The PDK used here is ASAP7 with modified .lib files: the timing, capacitance and power values were changed, while the .lef, .gds and wire RC files are unchanged. All results below are for the modified .lib, and differ from what the original PDK gives.

$ cat src/rtl/ctx_reg_file.sv
// ctx_reg_file: parameterised register file with clear/load/dec/inc
// commands on an active bank, two registered read ports with zero flags,
// and a shadow bank. A serial save/restore engine copies one register per
// cycle between the two banks.
module ctx_reg_file #(
  parameter int W   = 8,
  parameter int N   = 8,
  parameter int SAT = 0,
  localparam int L  = $clog2(N)
) (
  input  logic         clk,
  input  logic         rst_n,
  input  logic [W-1:0] I,
  input  logic [1:0]   FunSel,
  input  logic [N-1:0] RSel,
  input  logic [L-1:0] O1Sel,
  input  logic [L-1:0] O2Sel,
  output logic [W-1:0] O1,
  output logic [W-1:0] O2,
  output logic         O1_Z,
  output logic         O2_Z,
  input  logic [1:0]   ctx_cmd,
  input  logic         ctx_start,
  output logic         ctx_busy,
  output logic         ctx_done
);

  localparam bit           SAT_EN = (SAT != 0);
  localparam logic [L-1:0] K_LAST = L'(N - 1);

  typedef enum logic [1:0] {
    ST_IDLE = 2'b00,
    ST_COPY = 2'b01,
    ST_DONE = 2'b10
  } state_t;

  state_t       state_reg, state_next;
  logic [L-1:0] k_reg, k_next;
  logic         restore_reg, restore_next;

  // Register commands are honoured whenever the copy engine is not walking
  // the banks; DONE behaves like IDLE for both commands and new starts.
  logic ops_en;
  logic start_ok;

  assign ops_en   = (state_reg != ST_COPY);
  assign start_ok = ops_en && ctx_start && (ctx_cmd[0] ^ ctx_cmd[1]);

  // Next value of every active register, packed so the read ports can pick
  // the post-edge value (write-through).
  logic [N-1:0][W-1:0] r_next_all;

  // FSM state, copy index and latched direction.
  always_ff @(posedge clk or negedge rst_n) begin
    if (!rst_n) begin
      state_reg   <= ST_IDLE;
      k_reg       <= '0;
      restore_reg <= 1'b0;
    end else begin
      state_reg   <= state_next;
      k_reg       <= k_next;
      restore_reg <= restore_next;
    end
  end

  // Next-state logic: accept a start from IDLE/DONE, walk k across the banks.
  always_comb begin
    state_next   = state_reg;
    k_next       = k_reg;
    restore_next = restore_reg;
    case (state_reg)
      ST_COPY: begin
        k_next = k_reg + 1'b1;
        if (k_reg == K_LAST) begin
          state_next = ST_DONE;
        end
      end
      default: begin
        if (start_ok) begin
          state_next   = ST_COPY;
          k_next       = '0;
          restore_next = ctx_cmd[1];
        end else begin
          state_next = ST_IDLE;
        end
      end
    endcase
  end

  assign ctx_busy = (state_reg == ST_COPY);
  assign ctx_done = (state_reg == ST_DONE);

  generate
    for (genvar gi = 0; gi < N; gi++) begin : g_reg
      localparam logic [L-1:0] IDX = L'(gi);

      logic [W-1:0] r_reg, r_next;
      logic [W-1:0] s_reg, s_next;
      logic         copy_hit;

      assign copy_hit = (state_reg == ST_COPY) && (k_reg == IDX);

      // Active register: command update, or restore from shadow on its copy slot.
      always_comb begin
        r_next = r_reg;
        if (ops_en && RSel[gi]) begin
          case (FunSel)
            2'b00: r_next = '0;
            2'b01: r_next = I;
            2'b10: begin
              if (SAT_EN && (r_reg == '0)) r_next = r_reg;
              else                         r_next = r_reg - 1'b1;
            end
            default: begin
              if (SAT_EN && (r_reg == '1)) r_next = r_reg;
              else                         r_next = r_reg + 1'b1;
            end
          endcase
        end else if (copy_hit && restore_reg) begin
          r_next = s_reg;
        end
      end

      // Shadow register: only written on its save slot.
      always_comb begin
        s_next = s_reg;
        if (copy_hit && !restore_reg) begin
          s_next = r_reg;
        end
      end

      // Bank storage; reset wipes both banks so no partial copy survives.
      always_ff @(posedge clk or negedge rst_n) begin
        if (!rst_n) begin
          r_reg <= '0;
          s_reg <= '0;
        end else begin
          r_reg <= r_next;
          s_reg <= s_next;
        end
      end

      assign r_next_all[gi] = r_next;
    end
  endgenerate

  logic [W-1:0] o1_reg, o2_reg;
  logic         o1_z_reg, o2_z_reg;

  // Registered read ports with zero flags, fed from post-update values.
  always_ff @(posedge clk or negedge rst_n) begin
    if (!rst_n) begin
      o1_reg   <= '0;
      o2_reg   <= '0;
      o1_z_reg <= 1'b1;
      o2_z_reg <= 1'b1;
    end else begin
      o1_reg   <= r_next_all[O1Sel];
      o2_reg   <= r_next_all[O2Sel];
      o1_z_reg <= (r_next_all[O1Sel] == '0);
      o2_z_reg <= (r_next_all[O2Sel] == '0);
    end
  end

  assign O1   = o1_reg;
  assign O2   = o2_reg;
  assign O1_Z = o1_z_reg;
  assign O2_Z = o2_z_reg;

endmodule

$ cat config.mk
export PLATFORM = asap7
export DESIGN_NAME = ctx_reg_file
export DESIGN_NICKNAME = d
export VERILOG_FILES = /design/src/rtl/ctx_reg_file.sv
export SDC_FILE = /design/constraint.sdc
export NUM_CORES = 1
export LEC_CHECK = 0
export ABC_CLOCK_PERIOD_IN_PS = 970
export BUFFER_PORTS_ARGS = -buffer_cell BUFx3_ASAP7_75t_R
export CORE_MARGIN = 1
export CORE_UTILIZATION = 63
export CORNER = WC
export DETAILED_ROUTE_END_ITERATION = 7
export HOLD_SLACK_MARGIN = 6.0
export PLACE_DENSITY_LB_ADDON = 0.25
export SLEW_MARGIN = 20
export SYNTH_ARGS = -nofsm -noshare
export SYNTH_HDL_FRONTEND = slang
export SYNTH_SLANG_ARGS = --single-unit
export WC_NLDM_LIB_FILES = /design/modified/asap7sc7p5t_AO_RVT_SS_nldm_211120.lib /design/modified/asap7sc7p5t_INVBUF_RVT_SS_nldm_220122.lib /design/modified/asap7sc7p5t_OA_RVT_SS_nldm_211120.lib /design/modified/asap7sc7p5t_SIMPLE_RVT_SS_nldm_211120.lib /design/modified/asap7sc7p5t_SEQ_RVT_SS_nldm_220123.lib
$ cat constraint.sdc
# times in ps, capacitances in fF
create_clock -name clk -period 970 [get_ports clk]
set_clock_uncertainty 10 [all_clocks]
set_input_delay 97 -clock clk [delete_from_list [all_inputs] [get_ports clk]]
set_output_delay 97 -clock clk [all_outputs]
set_load 1 [all_outputs]
$ cat asap7_excerpts/config.mk
# Excerpt of asap7/config.mk
# A value set with ?= is a default, which the design's own settings replace.
export DONT_USE_CELLS          = *x1p*_ASAP7* *xp*_ASAP7*
export DONT_USE_CELLS          += SDF* ICG*
export IO_PLACER_H             ?= M4
export IO_PLACER_V             ?= M5
export PLACE_DENSITY ?= 0.60
export MIN_ROUTING_LAYER       ?= M2
export MIN_CLK_ROUTING_LAYER   ?= M4
export MAX_ROUTING_LAYER       ?= M7
$ cat asap7_excerpts/tech.lef
# Excerpt of asap7/lef/asap7_tech_1x_201209.lef
LAYER M1
  TYPE ROUTING ;
  DIRECTION VERTICAL ;
  PITCH 0.036 ;
  WIDTH 0.018 ;
END M1
LAYER M2
  TYPE ROUTING ;
  DIRECTION HORIZONTAL ;
  WIDTH 0.018 ;
  PITCH 0.045 0.036 ;
END M2
LAYER M3
  TYPE ROUTING ;
  DIRECTION VERTICAL ;
  PITCH 0.036 ;
  WIDTH 0.018 ;
END M3
LAYER M4
  TYPE ROUTING ;
  DIRECTION HORIZONTAL ;
  PITCH 0.048 ;
  WIDTH 0.024 ;
END M4
LAYER M5
  TYPE ROUTING ;
  DIRECTION VERTICAL ;
  PITCH 0.048 ;
  WIDTH 0.024 ;
END M5
LAYER M6
  TYPE ROUTING ;
  DIRECTION HORIZONTAL ;
  PITCH 0.064 ;
  WIDTH 0.032 ;
END M6
LAYER M7
  TYPE ROUTING ;
  DIRECTION VERTICAL ;
  PITCH 0.064 ;
  WIDTH 0.032 ;
  TYPE ROUTING ;
  DIRECTION VERTICAL ;
END M7
# Excerpt of asap7/lef/asap7sc7p5t_28_R_1x_220121a.lef
SITE asap7sc7p5t
  CLASS CORE ;
  SIZE 0.054 BY 0.270 ;
END asap7sc7p5t
$ cat asap7_excerpts/setRC.tcl
# Excerpt of asap7/setRC.tcl
# kohm/um and fF/um, for estimates until the routed wires are extracted.
set_layer_rc -layer M2 -resistance 4.62311E-02 -capacitance 1.84542E-01
set_layer_rc -layer M3 -resistance 3.63251E-02 -capacitance 1.53955E-01
set_layer_rc -layer M4 -resistance 2.03083E-02 -capacitance 1.89434E-01
set_layer_rc -layer M5 -resistance 1.93005E-02 -capacitance 1.71593E-01
set_layer_rc -layer M6 -resistance 1.18619E-02 -capacitance 1.76146E-01
set_layer_rc -layer M7 -resistance 1.25311E-02 -capacitance 1.47030E-01
set_wire_rc -signal -resistance 3.23151E-02 -capacitance 1.73323E-01
set_wire_rc -clock -resistance 5.13971E-02 -capacitance 1.44549E-01
$ cat asap7_excerpts/modified/cells.lib
/* modified .lib (not the original values) */
/* Excerpt of the modified library that the flow read. Cells: for some kinds of gate, the type with
   the most total area after synthesis (run 1). Some cells of the worst setup path after layout (run
   1) are included. Delay tables are given for some arcs of that path, cut to the rows and columns
   near its slews and loads. The other tables are samples, cut to their first index points. Units
   and nominal conditions, the same in each file, are given once. Other cells, attributes and tables
   are omitted. */
/* /design/modified/asap7sc7p5t_AO_RVT_SS_nldm_211120.lib (modified) */
library (asap7sc7p5t_AO_RVT_SS_nldm_211120) {
  delay_model : table_lookup;
  capacitive_load_unit (1,ff);
  leakage_power_unit : "1pW";
  time_unit : "1ps";
  voltage_unit : "1V";
  input_threshold_pct_fall : 50;
  input_threshold_pct_rise : 50;
  nom_voltage : 0.63;
  output_threshold_pct_fall : 50;
  output_threshold_pct_rise : 50;
  slew_lower_threshold_pct_fall : 10;
  slew_lower_threshold_pct_rise : 10;
  slew_upper_threshold_pct_fall : 90;
  slew_upper_threshold_pct_rise : 90;
  lu_table_template (delay_template_7x7_x1) {
    variable_1 : input_net_transition;
    variable_2 : total_output_net_capacitance;
  }
  cell (AO21x1_ASAP7_75t_R) {
    area : 0.08748;
    leakage_power () {
      value : 973.298;
    }
    pin (Y) {
      direction : output;
      function : "(A1 * A2) + (B)";
      max_capacitance : 46.08;
      timing () {
        related_pin : "A2";
        timing_sense : positive_unate;
        timing_type : combinational;
        cell_rise (delay_template_7x7_x1) {
          index_1 ("40, 80, 160");
          index_2 ("0.72, 1.44, 2.88");
          values ( \
            "34.4526, 39.6559, 49.1849", \
            "41.8916, 47.1934, 56.8945", \
            "52.6141, 58.0826, 67.8369" \
          );
        }
      }
    }
    pin (A1) {
      direction : input;
      capacitance : 0.596827;
    }
    pin (A2) {
      direction : input;
      capacitance : 0.612772;
    }
    pin (B) {
      direction : input;
      capacitance : 0.613804;
    }
  }
}
/* /design/modified/asap7sc7p5t_INVBUF_RVT_SS_nldm_220122.lib (modified) */
library (asap7sc7p5t_INVBUF_RVT_SS_nldm_211120) {
  lu_table_template (delay_template_7x7_x1) {
    variable_1 : input_net_transition;
    variable_2 : total_output_net_capacitance;
  }
  cell (BUFx2_ASAP7_75t_R) {
    area : 0.0729;
    leakage_power () {
      value : 1188.12;
    }
    pin (Y) {
      direction : output;
      function : "A";
      max_capacitance : 92.16;
      timing () {
        related_pin : "A";
        timing_sense : positive_unate;
        timing_type : combinational;
        cell_rise (delay_template_7x7_x1) {
          index_1 ("5, 10");
          index_2 ("1.44, 2.88");
          values ( \
            "22.9427, 27.9225", \
            "24.7259, 29.7281" \
          );
        }
      }
    }
    pin (A) {
      direction : input;
      capacitance : 0.75975;
    }
  }
  cell (INVx1_ASAP7_75t_R) {
    area : 0.04374;
    leakage_power () {
      value : 438.438;
    }
    pin (Y) {
      direction : output;
      function : "!A";
      max_capacitance : 46.08;
      timing () {
        related_pin : "A";
        timing_sense : negative_unate;
        timing_type : combinational;
        cell_fall (delay_template_7x7_x1) {
          index_1 ("160, 320");
          index_2 ("1.44, 2.88, 5.76, 11.52");
          values ( \
            "45.6246, 62.4961, 88.0591, 124.587", \
            "61.8799, 85.585, 121.296, 173.008" \
          );
        }
      }
    }
    pin (A) {
      direction : input;
      capacitance : 0.630855;
    }
  }
}
/* /design/modified/asap7sc7p5t_OA_RVT_SS_nldm_211120.lib (modified) */
library (asap7sc7p5t_OA_RVT_SS_nldm_211120) {
  lu_table_template (delay_template_7x7_x1) {
    variable_1 : input_net_transition;
    variable_2 : total_output_net_capacitance;
  }
  power_lut_template (power_template_7x7_x1) {
    variable_1 : input_transition_time;
    variable_2 : total_output_net_capacitance;
  }
  cell (OA21x2_ASAP7_75t_R) {
    area : 0.10206;
    leakage_power () {
      value : 948.358;
    }
    pin (Y) {
      direction : output;
      function : "(A1 * B) + (A2 * B)";
      max_capacitance : 92.16;
      timing () {
        related_pin : "A2";
        timing_sense : positive_unate;
        timing_type : combinational;
        cell_rise (delay_template_7x7_x1) {
          index_1 ("10, 20, 40");
          index_2 ("1.44, 2.88");
          values ( \
            "24.9102, 29.5541", \
            "27.5395, 32.1362", \
            "32.5954, 37.1722" \
          );
        }
      }
      internal_power () {
        related_pin : "B";
        when : "(!A1 * A2)";
        rise_power (power_template_7x7_x1) {
          index_1 ("5, 10");
          index_2 ("1.44, 2.88");
          values ( \
            "0.0853455, 0.0890946", \
            "0.0841514, 0.0877684" \
          );
        }
      }
    }
    pin (A1) {
      direction : input;
      capacitance : 0.656646;
    }
    pin (A2) {
      direction : input;
      capacitance : 0.694943;
    }
    pin (B) {
      direction : input;
      capacitance : 0.680458;
    }
  }
}
/* /design/modified/asap7sc7p5t_SIMPLE_RVT_SS_nldm_211120.lib (modified) */
library (asap7sc7p5t_SIMPLE_RVT_SS_nldm_211120) {
  lu_table_template (delay_template_7x7_x1) {
    variable_1 : input_net_transition;
    variable_2 : total_output_net_capacitance;
  }
  power_lut_template (power_template_7x7_x1) {
    variable_1 : input_transition_time;
    variable_2 : total_output_net_capacitance;
  }
  cell (AND2x2_ASAP7_75t_R) {
    area : 0.08748;
    leakage_power () {
      value : 858.215;
    }
    pin (Y) {
      direction : output;
      function : "(A * B)";
      max_capacitance : 92.16;
      timing () {
        related_pin : "A";
        timing_sense : positive_unate;
        timing_type : combinational;
        cell_fall (delay_template_7x7_x1) {
          index_1 ("80, 160, 320");
          index_2 ("11.52, 23.04");
          values ( \
            "83.8746, 112.657", \
            "101.805, 130.624", \
            "126.411, 155.512" \
          );
        }
      }
    }
    pin (A) {
      direction : input;
      capacitance : 0.644394;
    }
    pin (B) {
      direction : input;
      capacitance : 0.706159;
    }
  }
  cell (FAx1_ASAP7_75t_R) {
    area : 0.20412;
    leakage_power () {
      value : 1322.07;
    }
    pin (CON) {
      direction : output;
      function : "(!A * !B) + (!A * !CI) + (!B * !CI)";
      max_capacitance : 46.08;
      timing () {
        related_pin : "A";
        timing_sense : negative_unate;
        timing_type : combinational;
        cell_rise (delay_template_7x7_x1) {
          index_1 ("5, 10");
          index_2 ("0.72, 1.44");
          values ( \
            "31.0558, 40.9908", \
            "32.8699, 42.8353" \
          );
        }
      }
    }
    pin (SN) {
      direction : output;
      function : "(A * B * !CI) + (A * !B * CI) + (!A * B * CI) + (!A * !B * !CI)";
      max_capacitance : 46.08;
    }
    pin (A) {
      direction : input;
      capacitance : 1.84956;
    }
    pin (B) {
      direction : input;
      capacitance : 2.02375;
    }
    pin (CI) {
      direction : input;
      capacitance : 1.53571;
    }
  }
  cell (NAND2x1_ASAP7_75t_R) {
    area : 0.08748;
    leakage_power () {
      value : 632.338;
    }
    pin (Y) {
      direction : output;
      function : "(!A) + (!B)";
      max_capacitance : 46.08;
      timing () {
        related_pin : "B";
        timing_sense : negative_unate;
        timing_type : combinational;
        cell_rise (delay_template_7x7_x1) {
          index_1 ("40, 80, 160");
          index_2 ("5.76, 11.52");
          values ( \
            "46.2626, 75.6866", \
            "58.2274, 87.6312", \
            "79.3473, 112.288" \
          );
        }
      }
      internal_power () {
        related_pin : "B";
        rise_power (power_template_7x7_x1) {
          index_1 ("5, 10");
          index_2 ("0.72, 1.44, 2.88");
          values ( \
            "0.122319, 0.126145, 0.128928", \
            "0.117295, 0.122086, 0.125404" \
          );
        }
      }
    }
    pin (A) {
      direction : input;
      capacitance : 0.952646;
    }
    pin (B) {
      direction : input;
      capacitance : 0.952177;
    }
  }
  cell (NOR2x1_ASAP7_75t_R) {
    area : 0.08748;
    leakage_power () {
      value : 906.195;
    }
    pin (Y) {
      direction : output;
      function : "(!A * !B)";
      max_capacitance : 46.08;
      timing () {
        related_pin : "A";
        timing_sense : negative_unate;
        timing_type : combinational;
        cell_rise (delay_template_7x7_x1) {
          index_1 ("5, 10");
          index_2 ("0.72, 1.44, 2.88");
          values ( \
            "10.1796, 13.5742, 20.2893", \
            "11.3711, 14.7908, 21.5335" \
          );
        }
      }
    }
    pin (A) {
      direction : input;
      capacitance : 1.09064;
    }
    pin (B) {
      direction : input;
      capacitance : 1.10856;
    }
  }
  cell (OR4x1_ASAP7_75t_R) {
    area : 0.10206;
    leakage_power () {
      value : 464.828;
    }
    pin (Y) {
      direction : output;
      function : "(A) + (B) + (C) + (D)";
      max_capacitance : 46.08;
      timing () {
        related_pin : "A";
        timing_sense : positive_unate;
        timing_type : combinational;
        cell_rise (delay_template_7x7_x1) {
          index_1 ("5, 10, 20");
          index_2 ("0.72, 1.44, 2.88");
          values ( \
            "11.0199, 13.8095, 19.1537", \
            "12.0912, 14.8813, 20.2546", \
            "14.1124, 16.9083, 22.2195" \
          );
        }
      }
    }
    pin (A) {
      direction : input;
      capacitance : 0.670325;
    }
    pin (B) {
      direction : input;
      capacitance : 0.616955;
    }
    pin (C) {
      direction : input;
      capacitance : 0.612082;
    }
    pin (D) {
      direction : input;
      capacitance : 0.635185;
    }
  }
  cell (TIEHIx1_ASAP7_75t_R) {
    area : 0.04374;
    leakage_power () {
      value : 0.722253;
    }
    pin (H) {
      direction : output;
      function : "1";
    }
  }
  cell (XNOR2x2_ASAP7_75t_R) {
    area : 0.16038;
    leakage_power () {
      value : 2230.37;
    }
    pin (Y) {
      direction : output;
      function : "(A * B) + (!A * !B)";
      max_capacitance : 92.16;
      timing () {
        related_pin : "A";
        timing_sense : positive_unate;
        timing_type : combinational;
        when : "B";
        cell_rise (delay_template_7x7_x1) {
          index_1 ("5, 10");
          index_2 ("1.44, 2.88");
          values ( \
            "21.2691, 25.1943", \
            "22.1518, 26.0784" \
          );
        }
      }
    }
    pin (A) {
      direction : input;
      capacitance : 1.34426;
    }
    pin (B) {
      direction : input;
      capacitance : 1.2796;
    }
  }
}
/* /design/modified/asap7sc7p5t_SEQ_RVT_SS_nldm_220123.lib (modified) */
library (asap7sc7p5t_SEQ_RVT_SS_nldm_220123) {
  lu_table_template (delay_template_7x7) {
    variable_1 : input_net_transition;
    variable_2 : total_output_net_capacitance;
  }
  power_lut_template (passive_power_template_7x1) {
    variable_1 : input_transition_time;
  }
  cell (DFFASRHQNx1_ASAP7_75t_R) {
    area : 0.37908;
    leakage_power () {
      value : 2763.03;
    }
    pin (QN) {
      direction : output;
      function : "IQN";
      max_capacitance : 46.08;
      timing () {
        related_pin : "CLK";
        timing_sense : non_unate;
        timing_type : rising_edge;
        cell_rise (delay_template_7x7) {
          index_1 ("20, 40");
          index_2 ("11.52, 23.04");
          values ( \
            "147.34, 214.165", \
            "153.63, 220.532" \
          );
        }
      }
    }
    pin (CLK) {
      direction : input;
      capacitance : 0.503419;
      internal_power () {
        when : "(!D * !RESETN * !SETN * !QN)";
        rise_power (passive_power_template_7x1) {
          index_1 ("5, 10, 20");
          values ( \
            "0.191041, 0.189626, 0.187385" \
          );
        }
      }
    }
    pin (D) {
      direction : input;
      capacitance : 0.612261;
    }
    pin (RESETN) {
      direction : input;
      capacitance : 0.816669;
    }
    pin (SETN) {
      direction : input;
      capacitance : 1.19064;
    }
    ff (IQN,IQNN) {
      clear : "!SETN";
      clocked_on : "CLK";
      next_state : "!D";
      preset : "!RESETN";
    }
  }
}
# results with the modified .lib
After elaboration in Yosys (flattened, before gate mapping)
Cells that the tools add are included.

cells by class
  add/subtract/negate cells = 17
  magnitude comparators = 2
  equality and inequality tests = 13
  bitwise gates (word level) = 2
  reduce and logical (&&, ||, !) cells = 41
  multiplexer cells = 33

operators with widths
  operator                                                                 number
  8-bit case mux with 3 select lines                                       8
  8-bit two-way mux                                                        18
  8-bit by 1-bit adder with 8-bit output, second input constant            8
  8-bit by 1-bit subtractor with 8-bit output, second input constant       8
  8-bit binary-select mux with 3-bit select                                2
  1-bit logical AND                                                        34
  8-bit zero test                                                          2
  3-bit equality test, second input constant                               4
  3-bit by 4-bit < comparator with 1-bit output, second input constant     2
  3-bit by 2-bit equality test with 1-bit output, second input constant    2
  3-bit two-way mux                                                        2
  2-bit by 1-bit equality test with 1-bit output, second input constant    2
  2-bit equality test, second input constant                               2
  2-bit two-way mux                                                        2
  2-bit by 1-bit inequality test with 1-bit output, second input constant  2
  3-bit by 1-bit adder with 3-bit output, second input constant            1
  3-bit by 1-bit equality test with 1-bit output, second input constant    1
  3-bit zero test                                                          1
  2-bit zero test                                                          1
  2-bit AND reduction                                                      1
  2-bit nonzero test                                                       1
  1-bit zero test                                                          1
  1-bit two-way mux                                                        1
  1-bit NOT                                                                1
  1-bit XOR                                                                1

word-level totals
  input bits = 29
  register bits after elaboration = 152
  output and inout bits = 20
  logic and storage cells = 131

Longest topological paths before layout
Gate-level depths: netlist (run 1).

  depth after elaboration = 8
  depth in mapped cells = 16
  gate-level depth less buffers = 13

Worst setup path before layout (run 1)
No wires, ideal clock.

  path kind = input to register
  start = in FunSel[0]
  end = reg o1_z_reg (netlist: O1_Z)
  stages on the path = 16
  data required time = 927.3 ps
  setup slack = 199.8 ps
  library setup time = 32.7 ps
  buffers on the path = 4
  arrival time = 727.5 ps
  path through = BUFx3 -> INVx4 -> NAND2x2 -> BUFx3 -> BUFx3 -> FAx1 -> INVx1 -> AO211x2 -> AO22x1 -> XNOR2x2 -> AO221x1 -> BUFx2 -> AO22x1 -> OR4x1 -> NAND3x1 -> AND5x2

on the way
  cells in the longest elaborated chain, start to end = 6
  elaborated cells between the ends (all ways) = 22
  classes of those cells = eq/ne (2); mux (18); reduce/logical (2)

RTL lines
  item                                         line  RTL
  start, declared                              14    input logic [1:0] FunSel,
  2-bit equality test (tied with other cells)  107   case (FunSel)
  8-bit case mux with 3 select lines *         107
  8-bit two-way mux *                          106   if (ops_en && RSel[gi]) begin
  via g_reg[4].r_next[6]                       97    logic [W-1:0] r_reg, r_next;
  8-bit binary-select mux with 3-bit select *  160   o1_z_reg <= (r_next_all[O1Sel] == '0);
  8-bit two-way mux (implied by the code) *    160
  8-bit zero test *                            160
  end signal, assigned                         160
  end, declared                                148   logic o1_z_reg, o2_z_reg;

The timed path passes the listed nets; every way through them passes the cells marked *. The select of a mux whose other input is x is not followed.
A chain may end at the register's enable or synchronous reset.

Worst setup path in the final report (run 1)
  start = reg k_reg[0]
  end = reg o2_z_reg (netlist: O2_Z)

on the way
  cells in the longest elaborated chain, start to end = 8
  elaborated cells between the ends (all ways) = 43
  classes of those cells = eq/ne (7); mux (18); reduce/logical (18)

RTL lines
  item                                                                    line  RTL
  start, declared                                                         38    logic [L-1:0] k_reg, k_next;
  start signal, assigned                                                  61    k_reg <= k_next;
  3-bit by 1-bit equality test with 1-bit output (tied with other cells)  101   assign copy_hit = (state_reg == ST_COPY) && (k_reg == IDX);
  1-bit logical AND                                                       101
  1-bit logical AND                                                       119   end else if (copy_hit && restore_reg) begin
  8-bit two-way mux                                                       119
  8-bit two-way mux                                                       106
  8-bit binary-select mux with 3-bit select *                             161   o2_z_reg <= (r_next_all[O2Sel] == '0);
  8-bit two-way mux (implied by the code) *                               161
  8-bit zero test *                                                       161
  end signal, assigned                                                    161
  end, declared                                                           148

Mark *: on every way between the ends. The rest lies on a longest branch, timed or not. The select of a mux whose other input is x is not followed.

Cells and area after synthesis (run 1), for the excerpt's cell types
instances and area
  cell              number  area (um^2)
  DFFASRHQNx1       152     57.620
  OA21x2            106     10.818
  NAND2x1           118     10.323
  AND2x2            81      7.086
  AO21x1            71      6.211
  XNOR2x2           38      6.094
  INVx1             134     5.861
  BUFx2             77      5.613
  OR4x1             39      3.980
  NOR2x1            30      2.624
  FAx1              8       1.633
  TIEHIx1           1       0.044
  other types (35)  501     59.034
  all cells         1356    176.943

Cell delays on the worst setup path of the routed design (run 1)
Loads are pin plus wire capacitance. Wire resistance can move a delay away from a plain table lookup.

start of the path
  path kind = register to register
  clock arrival at the launching flip-flop = 141.8 ps

arc by arc
  cell         pins       edges         wire delay to the input (ps)  input transition (ps)  load (fF)  cell delay (ps)  output arrival (ps)
  DFFASRHQNx1  CLK to QN  rise to rise  0.0                           25.9                   15.57      171.1            312.9
  INVx1        A to Y     rise to fall  2.1                           221.7                  4.67       89.4             404.4
  AND2x2       A to Y     fall to fall  0.3                           108.3                  13.79      92.4             497.0
  NAND2x1      B to Y     fall to rise  7.2                           88.6                   7.08       66.9             571.2
  AOI211x1     A2 to Y    rise to fall  1.0                           107.9                  1.04       52.3             624.5
  AOI221x1     C to Y     fall to rise  0.1                           54.4                   3.66       59.5             684.1
  AO21x1       A2 to Y    rise to rise  0.9                           107.9                  0.85       46.5             731.5
  OA21x2       A2 to Y    rise to rise  0.1                           22.7                   1.01       26.8             758.5
  AO211x2      A2 to Y    rise to rise  0.1                           14.1                   3.44       48.0             806.5
  AND5x2       D to Y     rise to rise  0.6                           34.7                   0.83       63.8             870.9

end of the path
  arrival time = 871.0 ps
  data required time = 1072.6 ps
  setup slack = 201.6 ps

# results with the modified .lib
==> out/results.txt, run 1 <==
H-tree lvl count: 4
Clock Sinks: 152
pwr/cell area: 5110 mW/mm^2
routed wl M3: 2320 um
outcome: complete, no violations
ys async rst share: 100%
CTS tree: done
Fin. Hold Viols: 0
die width: 18.8 um
Gates resized, CTS repair: 0
All-Layer GR Usage: 15.9%
root buf cell: BUFx4
Compound-Gate Fraction of Synth Area: 28.3%
DRT antenna net count: 0
XOR/XNOR share of the synthesized area: 4.17%
DR vias: 14,319
Syn Inst Count: 1,356
Worst Path Required: 1073 ps
unrepaired setup endpoints after global routing: no
crit path capture type: flip-flop
Internal: 467 uW
Clk Latency, worst-skew pair: 144 ps
P&R area growth vs syn: 7.55%
Avg Vias per Cell: 8.75
CP startpoint kind: flip-flop
Die H: 18.8 um
Tmin final: 768 ps
M2 Wirelength: 1390 um
syn avg cell area: 0.130 sq um
M4 wire len: 755 um
final-stage net count: 1,538
input/output buffers: 48
Detail Placement HPWL: 3320 um
total detailed-routing wirelength: 4590 um
DR WL/cell: 2.80 um
VDD IR max: 3.53 mV
CTS Buf Count: 17
CP max stage cell: DFFASRHQNx1
GP Congestion: 0.648
Pre-Repair DR Iteration Count: 4
global route total overflow: 0
number of distinct library cells after synthesis: 47
Max-Cap Viols: 0
share of cells above drive strength 1: 30.1%
total core area: 275 sq um
CP arrival: 871 ps
#FFs+latches synth: 152
largest family of logic cells by synthesized area: compound AO/OA/AOI/OAI gates
initial drt markers: 485
highest net fanout along the worst path: 15
post-route total power: 973 uW
setup_tns: 0 ps
Peak Freq: 1300 MHz
setup violators final: 0
worst path cell trace: INVx1 -> AND2x2 -> NAND2x1 -> AOI211x1 -> AOI221x1 -> AO21x1 -> OA21x2 -> AO211x2 -> AND5x2
largest net degree at the start of global routing: 65
Die Area: 352 sq um
Seq/Total Area, Yosys: 32.6%
Slew Limit Fails: 0
ANT cells: 0
Ports: 49
Post-synth top flop: DFFASRHQNx1
synthesized cell area: 177 sq um
Hold-fix buffers, CTS: 9
relative slew slack: 25.0%
total net switching power: 505 uW
Worst Tran Pin Value: 240 ps
crit share post-route: 79.2%
first-pass GRT wire length: 6910 um
row count: 61
Synth warnings: 1
CP max stage delay: 171 ps
Clk pwr share: 12.5%
sw frac: 51.9%
Reg clk slew, reported paths: 26 ps
worst min-delay path class: primary input to flip-flop
sequential group share of total power: 32.8%
critical path type: flip-flop to flip-flop
Max Root-Sink Buffers: 2
initial cell density of the core: 64.4%
Comb pwr share: 54.7%
vias in the first global route: 12,377
Setup Fix Bufs, Post-CTS: 0
residual DRC count: 0
simple-gate share of the synthesized area: 25.9%
Pleak: 0.987 uW
synthesized-area fraction occupied by adder cells: 0.923%
==> final timing paths <==
kind / from / to / slack [ps] / depth (start not counted)
max: k_reg[0]$_DFFE_PN0P_ / O2_Z$_DFF_PN1_ / 202 / 9
min: RSel[2] / g_reg[2].r_reg[2]$_DFF_PN0_ / 14 / 3
max reg2reg: k_reg[0]$_DFFE_PN0P_ / O2_Z$_DFF_PN1_ / 202 / 9
min reg2reg: g_reg[5].s_reg[7]$_DFFE_PN0P_ / g_reg[5].s_reg[7]$_DFFE_PN0P_ / 69 / 1
max in group asynchronous: rst_n / g_reg[0].s_reg[7]$_DFFE_PN0P_ / 713 / 7
min in group asynchronous: rst_n / g_reg[6].r_reg[5]$_DFF_PN0_ / 30 / 4
==> cells in the mapped netlist, types with 7 or more instances <==
cell type / instances / area [sq um]
AO221x1: 26 / 3.79
XNOR2x2: 38 / 6.09
OA22x2: 10 / 1.46
NOR2x1: 30 / 2.62
NAND3x1: 7 / 1.12
OR2x2: 25 / 2.19
AOI21x1: 48 / 5.60
AOI211x1: 10 / 1.75
OR5x1: 7 / 0.816
OR4x1: 39 / 3.98
OAI22x1: 13 / 1.90
BUFx3: 17 / 1.49
BUFx2: 77 / 5.61
INVx1: 134 / 5.86
FAx1: 8 / 1.63
AO32x1: 27 / 3.15
OA31x2: 7 / 1.53
AO21x1: 71 / 6.21
DFFASRHQNx1: 152 / 57.6
AO22x1: 13 / 1.71
NAND2x1: 118 / 10.3
XOR2x2: 8 / 1.28
OR3x1: 41 / 3.59
OA21x2: 106 / 10.8
AND4x1: 37 / 3.78
AND2x2: 81 / 7.09
AND3x1: 81 / 7.09
OA211x2: 48 / 5.60
OAI21x1: 23 / 2.68
==> kinds of logic (layout without fill, tap and decap cells) <==
group                      count (synthesis)  after routing
and+or+nand+nor                          484            484
adders and majority gates                  8              8
xor gates and xnor gates                  46             46
buffers and inverters                    242            249
other                                      1            152
AOI/OAI and AO/OA                        423            423
DFF                                      152            152
==> per-stage QoR <==
stage / hold slack, ps / area (sq um) / util, % / std cells / worst slack [ps]
6_report: 13.5 / 190 / 69.2 / 1636 / 202
5_1_grt: 6.86 / 190 / 69.2 / 1636 / 185
4_1_cts: 6.05 / 190 / 69.1 / 1632 / 217
3_5_place_dp: 69.3 / 185 / 67.2 / 1591 / 114
3_3_place_gp: 69.0 / 185 / 67.2 / 1591 / 122
2_1_floorplan: 48.4 / 184 / - / 1507 / 200
==> layout by cell type (no fill, tap or decap), drive strengths merged, types with 13 or more instances in the layout <==
cell / instances
DFFASRHQN: 152
TIEHI: 152
AND3: 81
AND4: 38
AOI21: 48
OR3: 41
OA211: 48
NOR2: 31
AO22: 13
INV: 154
AO32: 27
OAI22: 13
AO21: 71
AND2: 83
OAI21: 23
AO221: 26
NAND2: 120
OR2: 25
OA21: 106
XNOR2: 38
OR4: 39
BUF: 95
==> final cells by class <==
type                    count  area (sq um)
well taps                 122          3.56
inverters                 142          6.46
tie cells                 152          6.65
multi-input cells         961           105
clock inverters            12         0.919
repair buffers             75          6.56
fillers                  1479          84.5
clock buffers              20          3.69
flip-flops and latches    152          57.6
==> power groups by stage <==
stage	clock [uW]	sequential, uW	combinational (uW)
2_1_floorplan	0	292	472
3_3_place_gp	0	318	516
3_5_place_dp	0	318	521
4_1_cts	122	316	523
5_1_grt	127	323	551
6_report	122	319	532
==> worst max-delay path: cells and delay by family (launching register included) <==
family          cells  cell delay (ps)
compound gates      5              233
simple gates        3              223
flops               1              171
buf+inv             1               89
==> metal layers <==
layer | part of all wire, % | global-route usage (%) | vias up
M7 | 0 | 0 | -
M1 | - | - | 4963
M2 | 30 | 36.6 | 7814
M4 | 16 | 4.93 | 130
M3 | 51 | 33.3 | 1410
M5 | 2.6 | 3.21 | 2
M6 | 0 | 0 | 0
(Power assumes the default switching activity.)
==> inputs of run 2 (changes only) <==
--- a/config.mk
+++ b/config.mk
@@ -5,7 +5,8 @@
 export SDC_FILE = /design/constraint.sdc
 export NUM_CORES = 1
 export LEC_CHECK = 0
-export ABC_CLOCK_PERIOD_IN_PS = 970
+export ABC_AREA = 1
+export ABC_CLOCK_PERIOD_IN_PS = 775
 export BUFFER_PORTS_ARGS = -buffer_cell BUFx3_ASAP7_75t_R
 export CORE_MARGIN = 1
 export CORE_UTILIZATION = 63
==> constraint.sdc (replaced) <==
# times in ps, capacitances in fF
create_clock -name clk -period 775 [get_ports clk]
set_clock_uncertainty 10 [all_clocks]
set_input_delay 77.5 -clock clk [delete_from_list [all_inputs] [get_ports clk]]
set_output_delay 77.5 -clock clk [all_outputs]
set_load 1 [all_outputs]
# results with the modified .lib
==> run 2 against run 1 <==
Compared with the run above:
- first-iteration DRC count down 41%
- utilization up 0.55 points
- via count down 9.6%
- synthesized cell count up 5.7%
- maximum frequency up 20%
- clock-buffer cell count unchanged
- largest cell class unchanged
==> out/results.txt, run 2 <==
outcome: complete, no violations (unchanged)
CP max stage delay: 93 ps (was 171 ps)
share of cells above drive strength 1: 20.0% (was 30.1%)
final-stage net count: 1,651 (was 1,538)
Worst Tran Pin Value: 250 ps (was 240 ps)
Setup Fix Bufs, Post-CTS: 0 (unchanged)
setup violators final: 0 (unchanged)
setup_tns: 0 ps (unchanged)
Finished Core Util: 69.8% (was 69.2%)
global route total overflow: 0 (unchanged)
DRT antenna net count: 0 (unchanged)
first-pass GRT wire length: 6150 um (was 6910 um)
Yosys top cell area share: 31.7% (was 32.6%)
number of distinct library cells after synthesis: 35 (was 47)
Fin. Hold Viols: 0 (unchanged)
CTS Buf Count: 17 (unchanged)
Pre-Repair DR Iteration Count: 4 (unchanged)
input/output buffers: 48 (unchanged)
largest net degree at the start of global routing: 72 (was 65)
Seq/Total Area, Yosys: 31.7% (was 32.6%)
Clk Latency, worst-skew pair: 143 ps (was 144 ps)
Tmin final: 642 ps (was 768 ps)
CTS tree: done (unchanged)
ANT cells: 0 (unchanged)
DR WL/cell: 2.27 um (was 2.80 um)
commonest non-fill, non-tap cells in the layout: NOR2x1 (227), OAI21x1 (181), DFFASRHQNx1 (152), TIEHIx1 (152) (was DFFASRHQNx1 (152), TIEHIx1 (152), INVx1 (137))
pre-CTS setup slack: 125 ps (was 114 ps)
Placed Cells: 1,698 (was 1,591)
Slew Limit Fails: 0 (unchanged)
initial drt markers: 286 (was 485)
Detail Placement HPWL: 2880 um (was 3320 um)
vias in the first global route: 11,506 (was 12,377)
Worst Path Required: 874 ps (was 1073 ps)
total core area: 283 sq um (was 275 sq um)
die width: 19.0 um (was 18.8 um)
setup ws final: 133 ps (was 202 ps)
M3 GRT Util: 28.8% (was 33.3%)
M4 global-route usage: 2.98% (was 4.93%)
M2 Usage GRT: 31.7% (was 36.6%)
Reg clk slew, reported paths: 27 ps (was 26 ps)
GP Congestion: 0.603 (was 0.648)
filler instances: 1,506 (was 1,479)
Post-synth top flop: DFFASRHQNx1 (unchanged)
post-route total power: 1250 uW (was 973 uW)
Peak Freq: 1560 MHz (was 1300 MHz)
area leader, netlist: DFFASRHQNx1 (unchanged)
worst min-delay path class: primary input to flip-flop (unchanged)
syn avg cell area: 0.127 sq um (was 0.130 sq um)
#FFs+latches synth: 152 (unchanged)
highest net fanout along the worst path: 16 (was 15)
Die Area: 360 sq um (was 352 sq um)
Avg Vias per Cell: 7.40 (was 8.75)
Max Root-Sink Buffers: 2 (unchanged)
commonest non-fill, non-tap cell in the layout: NOR2x1
root buf cell: BUFx4 (unchanged)
synthesized cell area: 182 sq um (was 177 sq um)
ys async rst share: 100% (unchanged)
Pleak: 1.08 uW (was 0.987 uW)
initial cell density of the core: 64.2% (was 64.4%)
VDD IR max: 2.35 mV (was 3.53 mV)
P&R area growth vs syn: 8.74% (was 7.55%)
DR vias: 12,951 (was 14,319)
Clock Sinks: 152 (unchanged)
CP startpoint kind: flip-flop (unchanged)
Syn Inst Count: 1,433 (was 1,356)
row count: 62 (was 61)
pwr/cell area: 6340 mW/mm^2 (was 5110 mW/mm^2)
fin cells: 1,751 (was 1,636)
relative slew slack: 21.9% (was 25.0%)
most frequent cells after synthesis: NOR2x1 (227), OAI21x1 (181), DFFASRHQNx1 (152) (was DFFASRHQNx1 (152), INVx1 (134), NAND2x1 (118))
CP arrival: 741 ps (was 871 ps)
crit share post-route: 82.8% (was 79.2%)
top cells by area, synth: DFFASRHQNx1 (32%), OAI21x1 (12%), NOR2x1 (11%) (was DFFASRHQNx1 (33%), OA21x2 (6.1%), NAND2x1 (5.8%))
worst path cell trace: INVx2 -> NAND2x2 -> AND2x2 -> INVx1 -> OA21x2 -> AO21x1 -> NOR2x1 -> OAI21x1 -> NOR2x1 -> NOR2x2 -> NOR2x1 -> NAND3x1 -> NOR2x1 -> NAND2x2 -> NOR2x2 (was INVx1 -> AND2x2 -> NAND2x1 -> AOI211x1 -> AOI221x1 -> AO21x1 -> OA21x2 -> AO211x2 -> AND5x2)
Synth warnings: 1 (unchanged)
CP max stage cell: AND2x2 (was DFFASRHQNx1)
most frequent cell after synthesis: NOR2x1 (was DFFASRHQNx1)
crit-path most repeated cell: NOR2x1
Ports: 49 (unchanged)
unrepaired setup endpoints after global routing: no (unchanged)
crit path capture type: flip-flop (unchanged)
Die H: 19.0 um (was 18.8 um)
Max-Cap Viols: 0 (unchanged)
H-tree lvl count: 4 (unchanged)
total detailed-routing wirelength: 3980 um (was 4590 um)
residual DRC count: 0 (unchanged)
critical path type: flip-flop to flip-flop (unchanged)
Top Usage Layer GRT: M2 (unchanged)
All-Layer GR Usage: 13.6% (was 15.9%)
==> run 2: cell count changes in the layout (fill, tap and decap cells not counted), moves of 43 or more <==
cell / change
AND2x2: -58
AND3x1: -79
AO21x1: +79
NOR2x1: +197
OA211x2: -43
OA21x2: -58
OAI21x1: +158
XOR2x2: +68
==> run 2: power by group <==
group / switching [uW] / total, uW / internal, uW
clock: 85.8 / 152 / 66.6
combinational: 478 / 727 / 248
sequential: 102 / 373 / 270
total: 666 / 1250 / 585
==> run 2: cell families (layout without fill, tap and decap cells) <==
logic type / count (synthesis) / after routing / synth area share [%]
compound gates: 414 / 414 / 23.8
xor+xnor: 91 / 91 / 8.07
fa+ha+maj: 8 / 8 / 0.899
buf+inv: 235 / 278 / 7.59
flops: 152 / 152 / 31.7
other cells: 1 / 152 / 0.0241
simple gates: 532 / 532 / 27.9
==> run 2: per-layer routing <==
metal  vias up  part of all wire, %  wire length, um
M1        4785                    -                -
M6           0                    0                0
M2        7180                   34             1350
M7           -                    0                0
M4          70                   12              472
M3         916                   52             2070
M5           0                  2.1               85
==> run 2: layout make-up <==
type / count / area (sq um) / share of cell area [%]
tie: 152 / 6.65 / 3.37
tap: 124 / 3.62 / 1.83
timing repair buffer: 83 / 7.41 / 3.75
inverter: 163 / 7.44 / 3.77
clock buffer: 20 / 3.66 / 1.85
clock inverter: 12 / 0.933 / 0.473
multi-input combinational: 1045 / 110 / 55.8
sequential: 152 / 57.6 / 29.2
==> run 2: final timing paths <==
| path | slack, ps | from | cells after the start | to |
|---|---|---|---|---|
| setup reg to reg | 133 | state_reg[0]$_DFFE_PN0P_ | 15 | O1_Z$_DFF_PN1_ |
| setup / recovery | 133 | state_reg[0]$_DFFE_PN0P_ | 15 | O1_Z$_DFF_PN1_ |
| hold reg to reg | 71 | g_reg[7].s_reg[6]$_DFFE_PN0P_ | 1 | g_reg[7].s_reg[6]$_DFFE_PN0P_ |
| hold / removal | 13 | RSel[7] | 4 | g_reg[7].r_reg[7]$_DFF_PN0_ |
| max in group asynchronous | 636 | rst_n | 5 | g_reg[2].r_reg[0]$_DFF_PN0_ |
| min in group asynchronous | 19 | rst_n | 5 | O2_Z$_DFF_PN1_ |
==> run 2: what timing repair did <==
item / CTS / global route
hold buffers: 19 / 2
hold endpoints to repair: 100 / 3
setup endpoints to repair: 0 / 0
==> run 2: metrics by stage <==
stage          cell area [sq um]  hold WS [ps]
2_1_floorplan                188          28.9
3_3_place_gp                 191          70.3
3_5_place_dp                 191          70.7
4_1_cts                      197          6.14
5_1_grt                      197          6.60
6_report                     197          12.9
==> run 2: critical path: cells and delay by family, from the launching register on <==
kind | cells | cell delay, ps
buffers and inverters | 2 | 100
AND/OR/NAND/NOR | 10 | 298
AO/OA/AOI/OAI | 3 | 99
flip-flops | 1 | 93
==> inputs of run 3 (changes only) <==
--- a/config.mk
+++ b/config.mk
@@ -6,10 +6,10 @@
 export NUM_CORES = 1
 export LEC_CHECK = 0
 export ABC_AREA = 1
-export ABC_CLOCK_PERIOD_IN_PS = 775
+export ABC_CLOCK_PERIOD_IN_PS = 526
 export BUFFER_PORTS_ARGS = -buffer_cell BUFx3_ASAP7_75t_R
 export CORE_MARGIN = 1
-export CORE_UTILIZATION = 63
+export CORE_UTILIZATION = 57
 export CORNER = WC
 export DETAILED_ROUTE_END_ITERATION = 7
 export HOLD_SLACK_MARGIN = 6.0
==> constraint.sdc (replaced) <==
# times in ps, capacitances in fF
create_clock -name clk -period 526 [get_ports clk]
set_clock_uncertainty 10 [all_clocks]
set_input_delay 52.6 -clock clk [delete_from_list [all_inputs] [get_ports clk]]
set_output_delay 52.6 -clock clk [all_outputs]
set_load 1 [all_outputs]
# results with the modified .lib
==> run 3 against run 2 <==
Compared with the run above:
- the run now ends with setup timing unresolved
- total power up 58%
- clock-buffer cell count fell by 1
- combinational power increased by 66%
- global-route usage is 0.055 points higher
- maximum frequency increased by 21%
- sequential power up 41%
- sequential share of layout area decreased by 2.2 points
- cell count is 9.8% higher
- clock power up 57%
- final area rose by 8.1%
- highest routed layer unchanged
==> out/results.txt, run 3 (synthesis results as in run 2) <==
die width: 19.8 um (was 19.0 um)
VDD IR max: 2.98 mV (was 2.35 mV)
Max Root-Sink Buffers: 2 (unchanged)
All-Layer GR Usage: 13.6% (about the same)
Avg Vias per Cell: 7.16 (was 7.40)
relative slew slack: 28.8% (was 21.9%)
commonest non-fill, non-tap cells in the layout: NOR2x1 (227), OAI21x1 (181), DFFASRHQNx1 (152), TIEHIx1 (152), AO21x1 (150) (was NOR2x1 (227), OAI21x1 (181), DFFASRHQNx1 (152), TIEHIx1 (152))
Die H: 19.8 um (was 19.0 um)
pre-CTS setup slack: -13.1 ps (was 125 ps)
root buf cell: BUFx4 (unchanged)
first-pass GRT wire length: 6640 um (was 6150 um)
Tmin final: 532 ps (was 642 ps)
worst min-delay path class: primary input to flip-flop (unchanged)
R2R cell count: 14 (was 15)
ANT cells: 0 (unchanged)
CP max stage cell: DFFASRHQNx1 (was AND2x2)
Hold Crit Depth: 6 (was 4)
Clk Latency, worst-skew pair: 143 ps (about the same)
share of cells above drive strength 1: 28.4% (was 20.0%)
Placed Cells: 1,848 (was 1,698)
Hold Path End: g_reg[4].r_reg[4]$_DFF_PN0_ (was g_reg[7].r_reg[7]$_DFF_PN0_)
crit path capture type: flip-flop (unchanged)
Slew Limit Fails: 0 (unchanged)
post-route total power: 1980 uW (was 1250 uW)
CTS tree: done (unchanged)
fin cells: 1,922 (was 1,751)
M4 wire len: 528 um (was 472 um)
CP max stage delay: 104 ps (was 93 ps)
hold_sp: I[4] (was RSel[7])
DR WL/cell: 2.23 um (was 2.27 um)
violated checks: setup timing
GP Congestion: 0.617 (was 0.603)
highest net fanout along the worst path: 10 (was 16)
initial cell density of the core: 58.1% (was 64.2%)
DR vias: 13,759 (was 12,951)
H-tree lvl count: 4 (unchanged)
row count: 65 (was 62)
Detail Placement HPWL: 3260 um (was 2880 um)
Worst Tran Pin Value: 228 ps (was 250 ps)
initial drt markers: 255 (was 286)
Clock Sinks: 152 (unchanged)
Pre-Repair DR Iteration Count: 4 (unchanged)
crit share post-route: 101% (was 82.8%)
setup_tns: -9.54 ps (was 0 ps)
setup violators final: 2 (was 0)
setup ws final: -5.89 ps (was 133 ps)
Peak Freq: 1880 MHz (was 1560 MHz)
CP startpoint kind: flip-flop (unchanged)
DRT antenna net count: 0 (unchanged)
Ports: 49 (unchanged)
commonest non-fill, non-tap cell in the layout: NOR2x1 (unchanged)
total detailed-routing wirelength: 4290 um (was 3980 um)
routed wl M3: 2280 um (was 2070 um)
Max-Cap Viols: 0 (unchanged)
outcome: finished, violations left (was complete, no violations)
crit-path most repeated cell: NAND2x1 (was NOR2x1)
M2 Wirelength: 1400 um (was 1350 um)
Reg clk slew, reported paths: 27 ps (about the same)
worst path cell trace: NAND2x2 -> BUFx6f -> AND2x6 -> NAND2x1 -> AO21x1 -> NAND2x1 -> NOR2x1 -> OAI21x1 -> NAND3x1 -> NAND2x1 -> NAND3x1 -> NOR2x1 -> NAND2x2 -> NOR2x2 (was INVx2 -> NAND2x2 -> AND2x2 -> INVx1 -> OA21x2 -> AO21x1 -> NOR2x1 -> OAI21x1 -> NOR2x1 -> NOR2x2 -> NOR2x1 -> NAND3x1 -> NOR2x1 -> NAND2x2 -> NOR2x2)
Crit Reg-Reg Startpoint: state_reg[1]$_DFFE_PN0P_ (was state_reg[0]$_DFFE_PN0P_)
Pleak: 1.27 uW (was 1.08 uW)
FF-to-FF End: O2_Z$_DFF_PN1_ (was O1_Z$_DFF_PN1_)
P&R area growth vs syn: 17.5% (was 8.74%)
Fin. Hold Viols: 0 (unchanged)
Worst Path Required: 627 ps (was 874 ps)
pwr/cell area: 9270 mW/mm^2 (was 6340 mW/mm^2)
unrepaired setup endpoints after global routing: yes (was no)
residual DRC count: 0 (unchanged)
vias in the first global route: 12,437 (was 11,506)
critical path type: flip-flop to flip-flop (unchanged)
Die Area: 394 sq um (was 360 sq um)
CP arrival: 633 ps (was 741 ps)
largest net degree at the start of global routing: 70 (was 72)
global route total overflow: 0 (unchanged)
final-stage net count: 1,816 (was 1,651)
reg2reg setup slack: -6 ps (was 133 ps)
input/output buffers: 48 (unchanged)
CTS Buf Count: 17 (unchanged)
total core area: 313 sq um (was 283 sq um)
[run 3: changes by cell type in the layout (fill, tap and decap cells not counted), sizes merged]
cell     before  now
INV         175  173
BUF         103  267
CKINVDC       0    3
[run 3: what timing repair did]
item	in CTS	in global routing
setup buffers	0	4
gates cloned	0	0
setup endpoints to repair	8	7
hold endpoints to repair	132	1
pin swaps	2	7
hold buffers	37	1
[run 3: through the flow]
step	hold slack, ps	cell area, sq um	util [%]
CTS	6.69	212	67.9
floorplan	4.04	188	-
global route	7.08	213	68.2
detailed placement	70.0	204	65.1
global placement	69.6	204	65.1
finish	11.5	213	68.2
[run 3: how the worst max path moves through the flow]
| stage | start | end | slack (ps) |
|---|---|---|---|
| 2_1_floorplan | FunSel[0] | O1_Z$_DFF_PN1_ | -39 |
| 3_3_place_gp | FunSel[0] | O2[4]$_DFF_PN0_ | -10 |
| 3_5_place_dp | FunSel[0] | O2_Z$_DFF_PN1_ | -13 |
| 4_1_cts | state_reg[1]$_DFFE_PN0P_ | O2_Z$_DFF_PN1_ | 0.2 |
| 5_1_grt | state_reg[0]$_DFFE_PN0P_ | O2_Z$_DFF_PN1_ | -14 |
| 6_report | state_reg[1]$_DFFE_PN0P_ | O2_Z$_DFF_PN1_ | -6 |
[run 3: worst max-delay path: cells and delay by family (launching register included)]
family                 cells  cell delay (ps)
AND/OR/NAND/NOR           11              278
flip-flops                 1              104
AO/OA/AOI/OAI              2               57
buffers and inverters      1               42
[run 3: layout make-up]
| type | instances | area, sq um |
|---|---|---|
| clock inverter | 13 | 1.95 |
| multi-input combinational | 1045 | 111 |
| fill | 1674 | 99.3 |
| timing repair buffer | 248 | 21.3 |
| clock buffer | 19 | 3.54 |
| tap | 130 | 3.79 |
| tie | 152 | 6.65 |
| sequential | 152 | 57.6 |
| inverter | 163 | 7.70 |
[run 3: where the power goes]
group	total, uW	internal (uW)	switching (uW)	leakage [uW]
registers	527	398	128	0.247
logic	1210	431	780	0.960
clock network	238	101	137	0.0602
[run 3: routing by layer]
layer,vias up,share of wire (%),global-route usage [%]
M7,-,0,0
M1,5113,-,-
M6,0,0,0
M3,951,53,29.7
M2,7624,33,31.2
M5,0,1.8,2.37
M4,71,12,2.71
